==> src/rtl/matrix_multiply_seq_if.sv <==
// Handshake and operand/result bundle for the sequential matrix multiplier.
interface matrix_multiply_seq_if #(
  parameter int N  = 2,
  parameter int W  = 2,
  parameter int OW = 2*W + $clog2(N)
);
  logic              start;
  logic              acc;
  logic [N*N*W-1:0]  A;
  logic [N*N*W-1:0]  B;
  logic [N*N*OW-1:0] C;
  logic              busy;
  logic              done;

  modport master (output start, acc, A, B, input  C, busy, done);
  modport slave  (input  start, acc, A, B, output C, busy, done);
endinterface

==> src/rtl/matrix_multiply_seq.sv <==
// Sequential N x N unsigned matrix multiply(-accumulate): one MAC per cycle over
// (i,j,k) with k innermost; result committed to C atomically on entry to DONE.
module matrix_multiply_seq #(
  parameter  int N  = 2,
  parameter  int W  = 2,
  localparam int OW = 2*W + $clog2(N)
) (
  input logic              clk,
  input logic              rst,
  matrix_multiply_seq_if.slave mm
);
  localparam int IW = $clog2(N);
  localparam logic [1:0] IDLE = 2'd0, RUN = 2'd1, DONE = 2'd2;
  localparam logic [IW-1:0] LAST = IW'(N-1);

  // Row-major packing with (0,0) in the MSBs means element (r,c) sits at [LAST-r][LAST-c].
  typedef logic [N-1:0][N-1:0][W-1:0]  mat_in_t;
  typedef logic [N-1:0][N-1:0][OW-1:0] mat_out_t;

  logic [1:0]    state;
  mat_in_t       a_q, b_q;
  logic          acc_q;
  logic [IW-1:0] i, j, k;
  logic [OW-1:0] accum;
  mat_out_t      cbuf, cbuf_nxt, c_q;
  logic [OW-1:0] prod, seed, sum;
  logic          last;

  assign last = (i == LAST) && (j == LAST) && (k == LAST);

  always_comb begin
    prod     = OW'(a_q[LAST-i][LAST-k]) * OW'(b_q[LAST-k][LAST-j]);
    seed     = (k == '0) ? (acc_q ? c_q[LAST-i][LAST-j] : '0) : accum;
    sum      = seed + prod;
    cbuf_nxt = cbuf;
    if (k == LAST) cbuf_nxt[LAST-i][LAST-j] = sum;
  end

  always_ff @(posedge clk or posedge rst) begin
    if (rst) begin
      state <= IDLE;
      a_q   <= '0;
      b_q   <= '0;
      acc_q <= 1'b0;
      i     <= '0;
      j     <= '0;
      k     <= '0;
      accum <= '0;
      cbuf  <= '0;
      c_q   <= '0;
    end else begin
      case (state)
        IDLE, DONE: begin
          if (mm.start) begin
            a_q   <= mm.A;
            b_q   <= mm.B;
            acc_q <= mm.acc;
            i     <= '0;
            j     <= '0;
            k     <= '0;
            state <= RUN;
          end else begin
            state <= IDLE;
          end
        end
        RUN: begin
          accum <= sum;
          cbuf  <= cbuf_nxt;
          if (k == LAST) begin
            k <= '0;
            if (j == LAST) begin
              j <= '0;
              i <= i + 1'b1;
            end else begin
              j <= j + 1'b1;
            end
          end else begin
            k <= k + 1'b1;
          end
          // Last element goes straight into C so the whole matrix updates in one edge.
          if (last) begin
            i     <= '0;
            c_q   <= cbuf_nxt;
            state <= DONE;
          end
        end
        default: state <= IDLE;
      endcase
    end
  end

  assign mm.C    = c_q;
  assign mm.busy = (state == RUN);
  assign mm.done = (state == DONE);
endmodule

==> src/flat_wrapper.sv <==
// flat-port wrapper written by rule: the top's interface ports become plain ports
module matrix_multiply_seq_flat 
#(
  parameter  int N  = 2,
  parameter  int W  = 2,
  localparam int OW = 2*W + $clog2(N)
)
  (clk, rst, mm_start, mm_acc, mm_A, mm_B, mm_C, mm_busy, mm_done);
  matrix_multiply_seq_if #(.N(N), .W(W)) mm_i ();
  input logic clk;
  input logic rst;
  input wire logic [$bits(mm_i.start)-1:0] mm_start;
  input wire logic [$bits(mm_i.acc)-1:0] mm_acc;
  input wire logic [$bits(mm_i.A)-1:0] mm_A;
  input wire logic [$bits(mm_i.B)-1:0] mm_B;
  output wire logic [$bits(mm_i.C)-1:0] mm_C;
  output wire logic [$bits(mm_i.busy)-1:0] mm_busy;
  output wire logic [$bits(mm_i.done)-1:0] mm_done;
  assign mm_i.start = mm_start;
  assign mm_i.acc = mm_acc;
  assign mm_i.A = mm_A;
  assign mm_i.B = mm_B;
  assign mm_C = mm_i.C;
  assign mm_busy = mm_i.busy;
  assign mm_done = mm_i.done;
  matrix_multiply_seq #(.N(N), .W(W)) u_core (.clk(clk), .rst(rst), .mm(mm_i));
endmodule
==> config.mk <==
export PLATFORM = asap7
export DESIGN_NAME = matrix_multiply_seq_flat
export DESIGN_NICKNAME = d
export VERILOG_FILES = /design/src/rtl/matrix_multiply_seq_if.sv /design/src/rtl/matrix_multiply_seq.sv /design/src/flat_wrapper.sv
export SDC_FILE = /design/constraint.sdc
export NUM_CORES = 1
export LEC_CHECK = 0
export BUFFER_PORTS_ARGS = -buffer_cell BUFx4_ASAP7_75t_R
export CAP_MARGIN = 20
export CORE_ASPECT_RATIO = 1.1
export CORE_UTILIZATION = 61
export CORNER = WC
export CTS_BUF_LIST = BUFx4_ASAP7_75t_R BUFx8_ASAP7_75t_R
export DETAILED_ROUTE_END_ITERATION = 10
export GPL_TIMING_DRIVEN = 0
export PLACE_DENSITY = 0.87
export SLEW_MARGIN = 0
export SYNTH_ARGS = -nofsm -noshare
export SYNTH_HDL_FRONTEND = slang
export SYNTH_SLANG_ARGS = --single-unit
==> constraint.sdc <==
# times in ps, capacitances in fF
create_clock -name clk -period 750 [get_ports clk]
set_clock_uncertainty 15 [all_clocks]
set_input_delay 0 -clock clk [delete_from_list [all_inputs] [get_ports clk]]
set_output_delay 0 -clock clk [all_outputs]
set_load 1 [all_outputs]
Word-level counts from Yosys, hierarchy flattened:

Cells that the tools add are included.
W data, S select, Z words.

* register bits: 67
* bits of input ports: 20
* output and inout bits: 22
* logic and storage cells: 87

* add/sub/neg operators: 7
* $mul: 1
* magnitude comparators: 5
* equality and inequality tests: 7
* mux-type cells: 33
* reductions and logical operators: 12

Operators with widths (number)
* $mux W10: 3
* $mux W5: 5
* $bwmux W20: 1
* $mux W20: 1
* $mux W4: 4
* $demux W10 S1: 1
* $mux W2: 5
* $mux W1: 8
* $lt A1 B2 Y1 const B: 3
* $ne A3 B1 Y1 const B: 2
* $pmux W1 S2: 3
* $reduce_and A2 Y1: 3
* $add A5 B4 Y5: 1
* $demux W5 S1: 1
* $logic_and A1 B1 Y1: 4
* $mul A2 B2 Y4: 1
* $ne A2 B1 Y1 const B: 2
* $pmux W2 S2: 1
* $reduce_and A4 Y1: 1
* $add A1 B1 Y1 const B: 3
* $reduce_and A3 Y1: 1
* $sub A1 B1 Y1 const A: 3
* $eq A2 B1 Y1 const B: 1
* $eq A2 B2 Y1 const B: 1
* other kinds (5): 6

Logic depth before layout (Yosys ltp):

Gate-level depths: netlist of the first run.

* depth in word-level cells: 10
* depth in mapped cells: 12
* gate-level depth less buffers: 11

Worst setup path before layout of the first run:

Ideal clock, no wire load.

* kind: reg-to-reg
* start: reg u_core.k
* end: reg u_core.accum[2]
* library setup time: 35.5 ps
* data arrival time: 577.6 ps
* data required time: 699.5 ps
* setup slack: 121.9 ps
* cell stages (with the launch flop): 10
* path buffers: 1
* period minus slack after synthesis: 628.1 ps
* path through: DFFASRHQNx1 BUFx6f AND2x2 AO211x2 AO22x2 XOR2x2 XOR2x2 NAND2x1 FAx1 OA21x2

* word-level cells in the longest chain between the ends: 7
* elaborated cells between the ends (all ways): 10
* those cells by class: add/sub (2); mul (1); mux (7)

RTL lines
* start: declaration: line matrix_multiply_seq.sv:23 `logic [IW-1:0] i, j, k;`
* start signal: assignment: line matrix_multiply_seq.sv:78 `k <= k + 1'b1;`
* $sub A1 B1 Y1: line matrix_multiply_seq.sv:32 `prod = OW'(a_q[LAST-i][LAST-k]) * OW'(b_q[LAST-k][LAST-j]);`
* $mux W4 (implied by the code) (2 in a row): line matrix_multiply_seq.sv:32
* $mux W2 (implied by the code) (2 in a row): line matrix_multiply_seq.sv:32
* $mul A2 B2 Y4: line matrix_multiply_seq.sv:32
* $add A5 B4 Y5 (*): line matrix_multiply_seq.sv:34 `sum = seed + prod;`
* named net u_core.sum[2]: line matrix_multiply_seq.sv:26 `logic [OW-1:0] prod, seed, sum;`
* end signal: assignment: line matrix_multiply_seq.sv:67 `accum <= sum;`
* end: declaration: line matrix_multiply_seq.sv:24 `logic [OW-1:0] accum;`

Mark *: on every way through the listed nets, which the timed path passes. The rest lies on a longest branch. The select of a mux whose other input is x is not followed.
A chain may end at the register's enable or synchronous reset.

Final worst setup path of the first run:

* start: reg u_core.k
* end: reg u_core.c_q (netlist bit u_core.mm.C[2])

* word-level cells in the longest chain between the ends: 9
* elaborated cells between the ends (all ways): 14
* those cells by class: add/sub (2); mul (1); mux (9); reduce/logical (2)

RTL lines
* $sub A1 B1 Y1: line matrix_multiply_seq.sv:32
* $mux W4 (implied by the code) (2 in a row): line matrix_multiply_seq.sv:32
* $mux W2 (implied by the code) (2 in a row): line matrix_multiply_seq.sv:32
* $mul A2 B2 Y4: line matrix_multiply_seq.sv:32
* $add A5 B4 Y5 (*): line matrix_multiply_seq.sv:34
* named net u_core.sum[2]: line matrix_multiply_seq.sv:26
* $bwmux W20 (*): line matrix_multiply_seq.sv:36 `if (k == LAST) cbuf_nxt[LAST-i][LAST-j] = sum;`
* $mux W20 (*): line matrix_multiply_seq.sv:36
* end signal: assignment: line matrix_multiply_seq.sv:83 `c_q <= cbuf_nxt;`
* end: declaration: line matrix_multiply_seq.sv:25 `mat_out_t cbuf, cbuf_nxt, c_q;`

Marks and branches as above.

==> run metrics, run 1 <==
IO Count=42; DR pass1 iterations=4; clock group share of total power=9.6%; pwr dens=8670 nW/um2; footprint of the multi-input gates=23.2 um2; part of the cycle the worst path needs=94.4%; Hold Path Class=input port to register; GRT Resource Usage Total=11.2%; Worst setup SP type=register; fin area=65.8 um2; top_reg_cell synth=DFFASRHQNx1; Slew HR=36.2%; input/output buffers=41; Crit path max-delay family=adder cells; Mean Syn Cell Area=0.150 um2; via count=3827; Critical Path Sink Type=register; Placement Setup Slack=52.0 ps; M4 Track Usage GR=2.58%; DRC viols=0; GR M3 Demand/Resource=25.2%; H-tree depth=3; synth top area cells=DFFASRHQNx1 47%, NAND2x1 10%, OA21x2 9.1%, AO211x2 3.7%, INVx1 2.7%; DIE AREA=123 um2; gr busiest metal=M3; reg2reg end=u_core.mm.C[2]; P_sw=0.000218 W; PnR worst setup slack=42.1 ps; cts hold-fix bufs=58; Max Cap Viol=0; TritonCTS clock tree=done; CTS Root Cell=BUFx4; Final min period=708 ps; Async SR Flop Fraction=100%; worst reg2reg setup slack=42 ps; crit path max fanout=10; FILL cells=388; fin. max-slew vios=0; dpl cell area=60.0 um2; Gate Count Post-Synth=337; Std-Cell Rows=35; area leader, netlist=DFFASRHQNx1; Worst-Skew Late Latency=89 ps; CTS Buf Count=9; RSZ-0062 raised after global routing=no; Leak Pwr=629 nW; area share of the largest cell type after synthesis=46.6%; Post-CTS Setup Inserts=0; layout cell share with drive strength beyond 1=45.6%; largest net degree at the start of global routing=32; HPWL after DPL=700 um; clock buffer depth=2; core area=81.6 um2; post-route ant nets=0; grt total ovfl=0; drt total wl=1080 um; highest clock rate=1410 MHz; count of final setup violators=0; critical path's slowest cell=FAx1; Yosys reg bits=62; reg2reg path depth=10; commonest cells in the netlist=62 x DFFASRHQNx1, 59 x NAND2x1, 45 x OA21x2; cts repair resizes=0; WP depth=10; Post-Syn Area=50.4 um2; Tot Pwr=0.000571 W; nets@finish=531; placer's final routability congestion estimate=0.578; Worst VDD drop=2.83 mV; Layout area overhead=30.5%; register area share after synthesis=46.6%; Sink Count=62; WL M3=600 um; Seq pwr share=29.3%; Setup CP Type=register to register; Synth warnings=1; Buffers & Inverters on Critical Path=1; die height=11.5 um; setup TNS=0 ps; most numerous cell in the Yosys netlist=DFFASRHQNx1; CP peak stage delay=168 ps; post-layout util=80.6%; Hold Violations, Final=0; M2 global-route usage=23.0%; crit path launch=u_core.k; Least-Margin Pin Slew=204 ps; Vias/cell=6.56; global-route wire length before repair=1750 um; Antenna diodes=0; Wirelength per Cell=1.85 um; drt first-iter violations=130; Die X=10.7 um; Combinational Power Share=61.1%; routed wl M4=109 um; Setup crit end=u_core.mm.C[2]; CP Cell Sequence=BUFx6f -> AND2x2 -> AO211x2 -> AO22x2 -> XOR2x2 -> XOR2x2 -> NAND2x1 -> FAx1 -> NAND2x1 -> OAI21x1; distinct cell type count after synthesis=36; Int Power=0.000353 W; number of global-route vias before repair=3645; Starting Density=61.8%; status=finished, final reports clean; FF/Latch Area=23.5 um2; Data arrival, critical path=773 ps; reg2reg start=u_core.k; Clock Pin Slew Worst Setup and Hold Paths=30 ps; switching share of power=38.1%; M2 WL=340 um; Worst Path Required=815 ps
through the flow:
stage               hold slack, ps  std cells
global placement              36.8        509
global route                  14.1        583
finish                        18.5        583
CTS                           17.1        583
floorplan                    -3.64        398
detailed placement            8.71        511
tightest hold or removal path: cells and delay by family:
kind | cells | cell delay [ps]
AOI/OAI and AO/OA | 1 | 34
buffers and inverters | 4 | 113
sequential cells by signal, summed over array words and instances, names as in the netlist:
signal and flops:
u_core.k 1, u_core.state 2, u_core.j 1, u_core.cbuf 15, u_core.b_q 8, u_core.a_q 8, u_core.accum 5, u_core.i 1
u_core.mm.C 20, u_core.acc_q 1
how the worst min path moves through the flow:
stage,to,cells past startpoint,from,slack [ps]
after floorplan,u_core.state[0],1,mm_start,-4
after CTS,u_core.b_q[4],5,mm_B[4],17
after detailed placement,u_core.b_q[6],2,rst,9
final,u_core.b_q[2],5,mm_B[2],18
after global routing,u_core.b_q[2],5,mm_B[2],14
after global placement,u_core.b_q[5],2,mm_B[5],37
cell families (layout without fill, tap and decap cells):
family | after synthesis | after routing | synth area share (%)
adder cells (fa/ha/maj) | 2 | 2 | 0.665
AND/OR/NAND/NOR | 110 | 110 | 19.9
AO/OA/AOI/OAI | 98 | 98 | 23.3
flip-flops | 62 | 62 | 46.6
XOR/XNOR | 7 | 7 | 2.23
buffers and inverters | 57 | 172 | 7.29
other | 1 | 62 | 0.0867
area by class of cell:
type / instances / share of cell area [%]
flip-flops and latches: 62 / 35.7
multi-input cells: 217 / 35.3
repair buffers: 101 / 13.8
tie cells: 62 / 4.12
plain buffers: 24 / 3.34
well taps: 70 / 3.10
clock buffers: 13 / 2.35
inverters: 33 / 2.28
clock inverters: 1 / 0.0886
power groups by stage:
stage               clock [W]  combinational, W  sequential [W]
finish              0.0000547          0.000349        0.000168
global route        0.0000567          0.000362        0.000170
CTS                 0.0000541          0.000345        0.000167
detailed placement          0          0.000328        0.000169
global placement            0          0.000323        0.000168
floorplan                   0          0.000274        0.000165
per-layer routing:
metal / part of all wire [%] / up-vias
M3: 56 / 241
M5: 2.6 / 0
M2: 32 / 2133
M4: 10 / 35
M6: 0 / 0
M1: - / 1418
M7: 0 / -
layout by cell type, fill, tap and decap left out, types with 10 or more instances in the layout:
master and instances:
AO21x1 11, TIEHIx1 62, OA21x2 45, BUFx4 51
INVx1 30, NOR2x1 10, AND2x2 10, BUFx2 75
OA211x2 11, NAND2x1 59, DFFASRHQNx1 62
No activity file was read; power rests on OpenSTA's default activity.
==> inputs of run 2 (changes only) <==
ABC_AREA = 1   (was not set)
BUFFER_PORTS_ARGS = not set   (was -buffer_cell BUFx4_ASAP7_75t_R)
CORE_UTILIZATION = 65   (was 61)
DONT_BUFFER_PORTS = 1   (was not set)
==> run metrics, run 2 <==
Data arrival, critical path=744 ps; Post-Syn Area=56.1 um2; clock buffer depth=2; layout cell share with drive strength beyond 1=32.8%; Yosys reg bits=62; status=finished, final reports clean; Async SR Flop Fraction=100%; cts hold-fix bufs=85; Sink Count=62; hold slack=1.75 ps; IO Count=42; DRC viols=0; Die X=10.9 um; Worst VDD drop=2.78 mV; count of final setup violators=0; Post-CTS Setup Inserts=0; M2 WL=371 um; most numerous cell in the Yosys netlist=NOR2x1; fin. max-slew vios=0; Antenna diodes=0; CTS Root Cell=BUFx4; reg2reg end=u_core.mm.C[7]; WL M3=744 um; nets@finish=583; Std-Cell Rows=35; Leak Pwr=632 nW; die height=11.7 um; largest net degree at the start of global routing=26; Mean Syn Cell Area=0.139 um2; distinct cell type count after synthesis=33; input/output buffers=0; reg2reg path depth=14; DR pass1 iterations=3; area share of the largest cell type after synthesis=41.9%; via count=4283; Hold Path Class=input port to register; Worst-Skew Late Latency=91 ps; RSZ-0062 raised after global routing=no; DIE AREA=127 um2; post-layout util=83.1%; core area=83.2 um2; Gate Count Post-Synth=403; GRT Resource Usage Total=13.0%; synth top area cells=DFFASRHQNx1 42%, NOR2x1 13%, AO21x1 6.2%, AOI21x1 5.4%, INVx1 3.6%; Slew HR=50.8%; Synth warnings=1; reg2reg start=u_core.k; global-route wire length before repair=2080 um; Worst Path Required=795 ps; cts repair resizes=0; commonest non-fill, non-tap cell in the layout=BUFx2; simple-gate share of the synthesized area=25.5%; most frequent cells in the layout=96 x BUFx2, 85 x NOR2x1, 62 x DFFASRHQNx1, 62 x TIEHIx1, 45 x INVx1; Starting Density=67.4%; TritonCTS clock tree=done; Final min period=699 ps; drt total wl=1310 um; Max Cap Viol=0; worst reg2reg setup slack=51 ps; Worst setup SP type=register; highest clock rate=1430 MHz; Clock Pin Slew Worst Setup and Hold Paths=34 ps; number of global-route vias before repair=4172; top_reg_cell synth=DFFASRHQNx1; Setup CP Type=register to register; CTS Buf Count=9; drt first-iter violations=113; commonest cells in the netlist=85 x NOR2x1, 62 x DFFASRHQNx1, 46 x INVx1; hold path depth=5; crit path max fanout=10; H-tree depth=3; Hold Violations, Final=0; HPWL after DPL=813 um; Worst Hold Endpoint=u_core.b_q[2]; placer's final routability congestion estimate=0.572; setup TNS=0 ps; xor/xnor share of the synthesized area=1.43%; part of the cycle the worst path needs=93.2%; area leader, netlist=DFFASRHQNx1; Layout area overhead=23.2%; Adder-Cell Fraction of Synth Area=0.364%; Wirelength per Cell=2.06 um; post-route ant nets=0; Vias/cell=6.72; pwr dens=9000 nW/um2; main combinational cell family by area after synthesis=simple AND/OR/NAND/NOR gates; Least-Margin Pin Slew=157 ps; compound-gate portion of the synthesized area=23.2%; register area share after synthesis=41.9%; max FFs per register=20; Critical Path Sink Type=register; grt total ovfl=0; Hold Path Origin=mm_B[2]; routed wl M4=151 um
-- run 2: cell types whose count changed in the layout (fill, tap and decap cells not counted), sizes merged, moves of 11 or more --
| cell | delta |
|---|---|
| NOR2 | +87 |
| AO21 | +31 |
| NAND2 | -31 |
| OA21 | -27 |
| BUF | -23 |
| INV | +22 |
| AOI21 | +18 |
| OAI21 | +12 |
| OA211 | -11 |
-- run 2: power by group --
part	switching (W)	internal (W)	leakage [nW]	total, W
combinational	0.000244	0.000165	457	0.000409
clock	0.0000299	0.0000232	24.9	0.0000531
sequential	0.0000258	0.000134	151	0.000160
-- run 2: worst max-delay path by stage --
stage | startpoint | to | slack, ps | cells after the start
floorplan | u_core.k | u_core.mm.C[12] | 124 | 14
global placement | u_core.k | u_core.mm.C[7] | 79 | 14
detailed placement | u_core.k | u_core.mm.C[7] | 74 | 14
CTS | u_core.k | u_core.mm.C[7] | 69 | 14
global route | u_core.k | u_core.mm.C[17] | 33 | 14
finish | u_core.k | u_core.mm.C[7] | 51 | 14
-- run 2: per-stage QoR --
step	total power (W)	area, um2	worst slack, ps	cells
2_1_floorplan	0.000493	58.8	124	464
3_3_place_gp	0.000527	60.8	78.7	534
3_5_place_dp	0.000535	61.4	74.3	536
4_1_cts	0.000608	69.1	69.0	637
5_1_grt	0.000641	69.1	33.1	637
6_report	0.000622	69.1	51.0	637
-- run 2: cell families after synthesis --
group | count (synthesis)
AOI/OAI and AO/OA | 120
xor gates and xnor gates | 5
adders and majority gates | 1
buffers and inverters | 68
DFF | 62
other | 1
and+or+nand+nor | 146
-- run 2: routing by layer --
metal	track usage (%)	part of all wire (%)
M2	24.7	28
M3	31.1	57
M4	2.87	11
M5	3.88	3.5
M6	0	0
M7	0	0
-- run 2: final cells by class --
class | instances | area, um2
Timing Repair Buffer | 87 | 6.72
Buffer | 17 | 1.85
Tie cell | 62 | 2.71
Multi-Input combinational cell | 272 | 28.3
Sequential cell | 62 | 23.5
Inverter | 51 | 2.39
Fill cell | 325 | 14.1
Clock buffer | 11 | 1.12
Clock inverter | 5 | 0.423
Tap cell | 70 | 2.04
-- run 2: critical path, cell delays in order, from the launching register on --
cell and delay [ps]:
DFFASRHQNx1 114, BUFx12f 43, INVx5 14, BUFx12f 31, OAI21x1 24, OAI22x1 41
NOR2x2 43, NOR2x1 33, OAI21x1 29, NAND3x2 37, FAx1 81, INVx1 49
AO21x1 51, NAND2x1 22, OA21x2 36
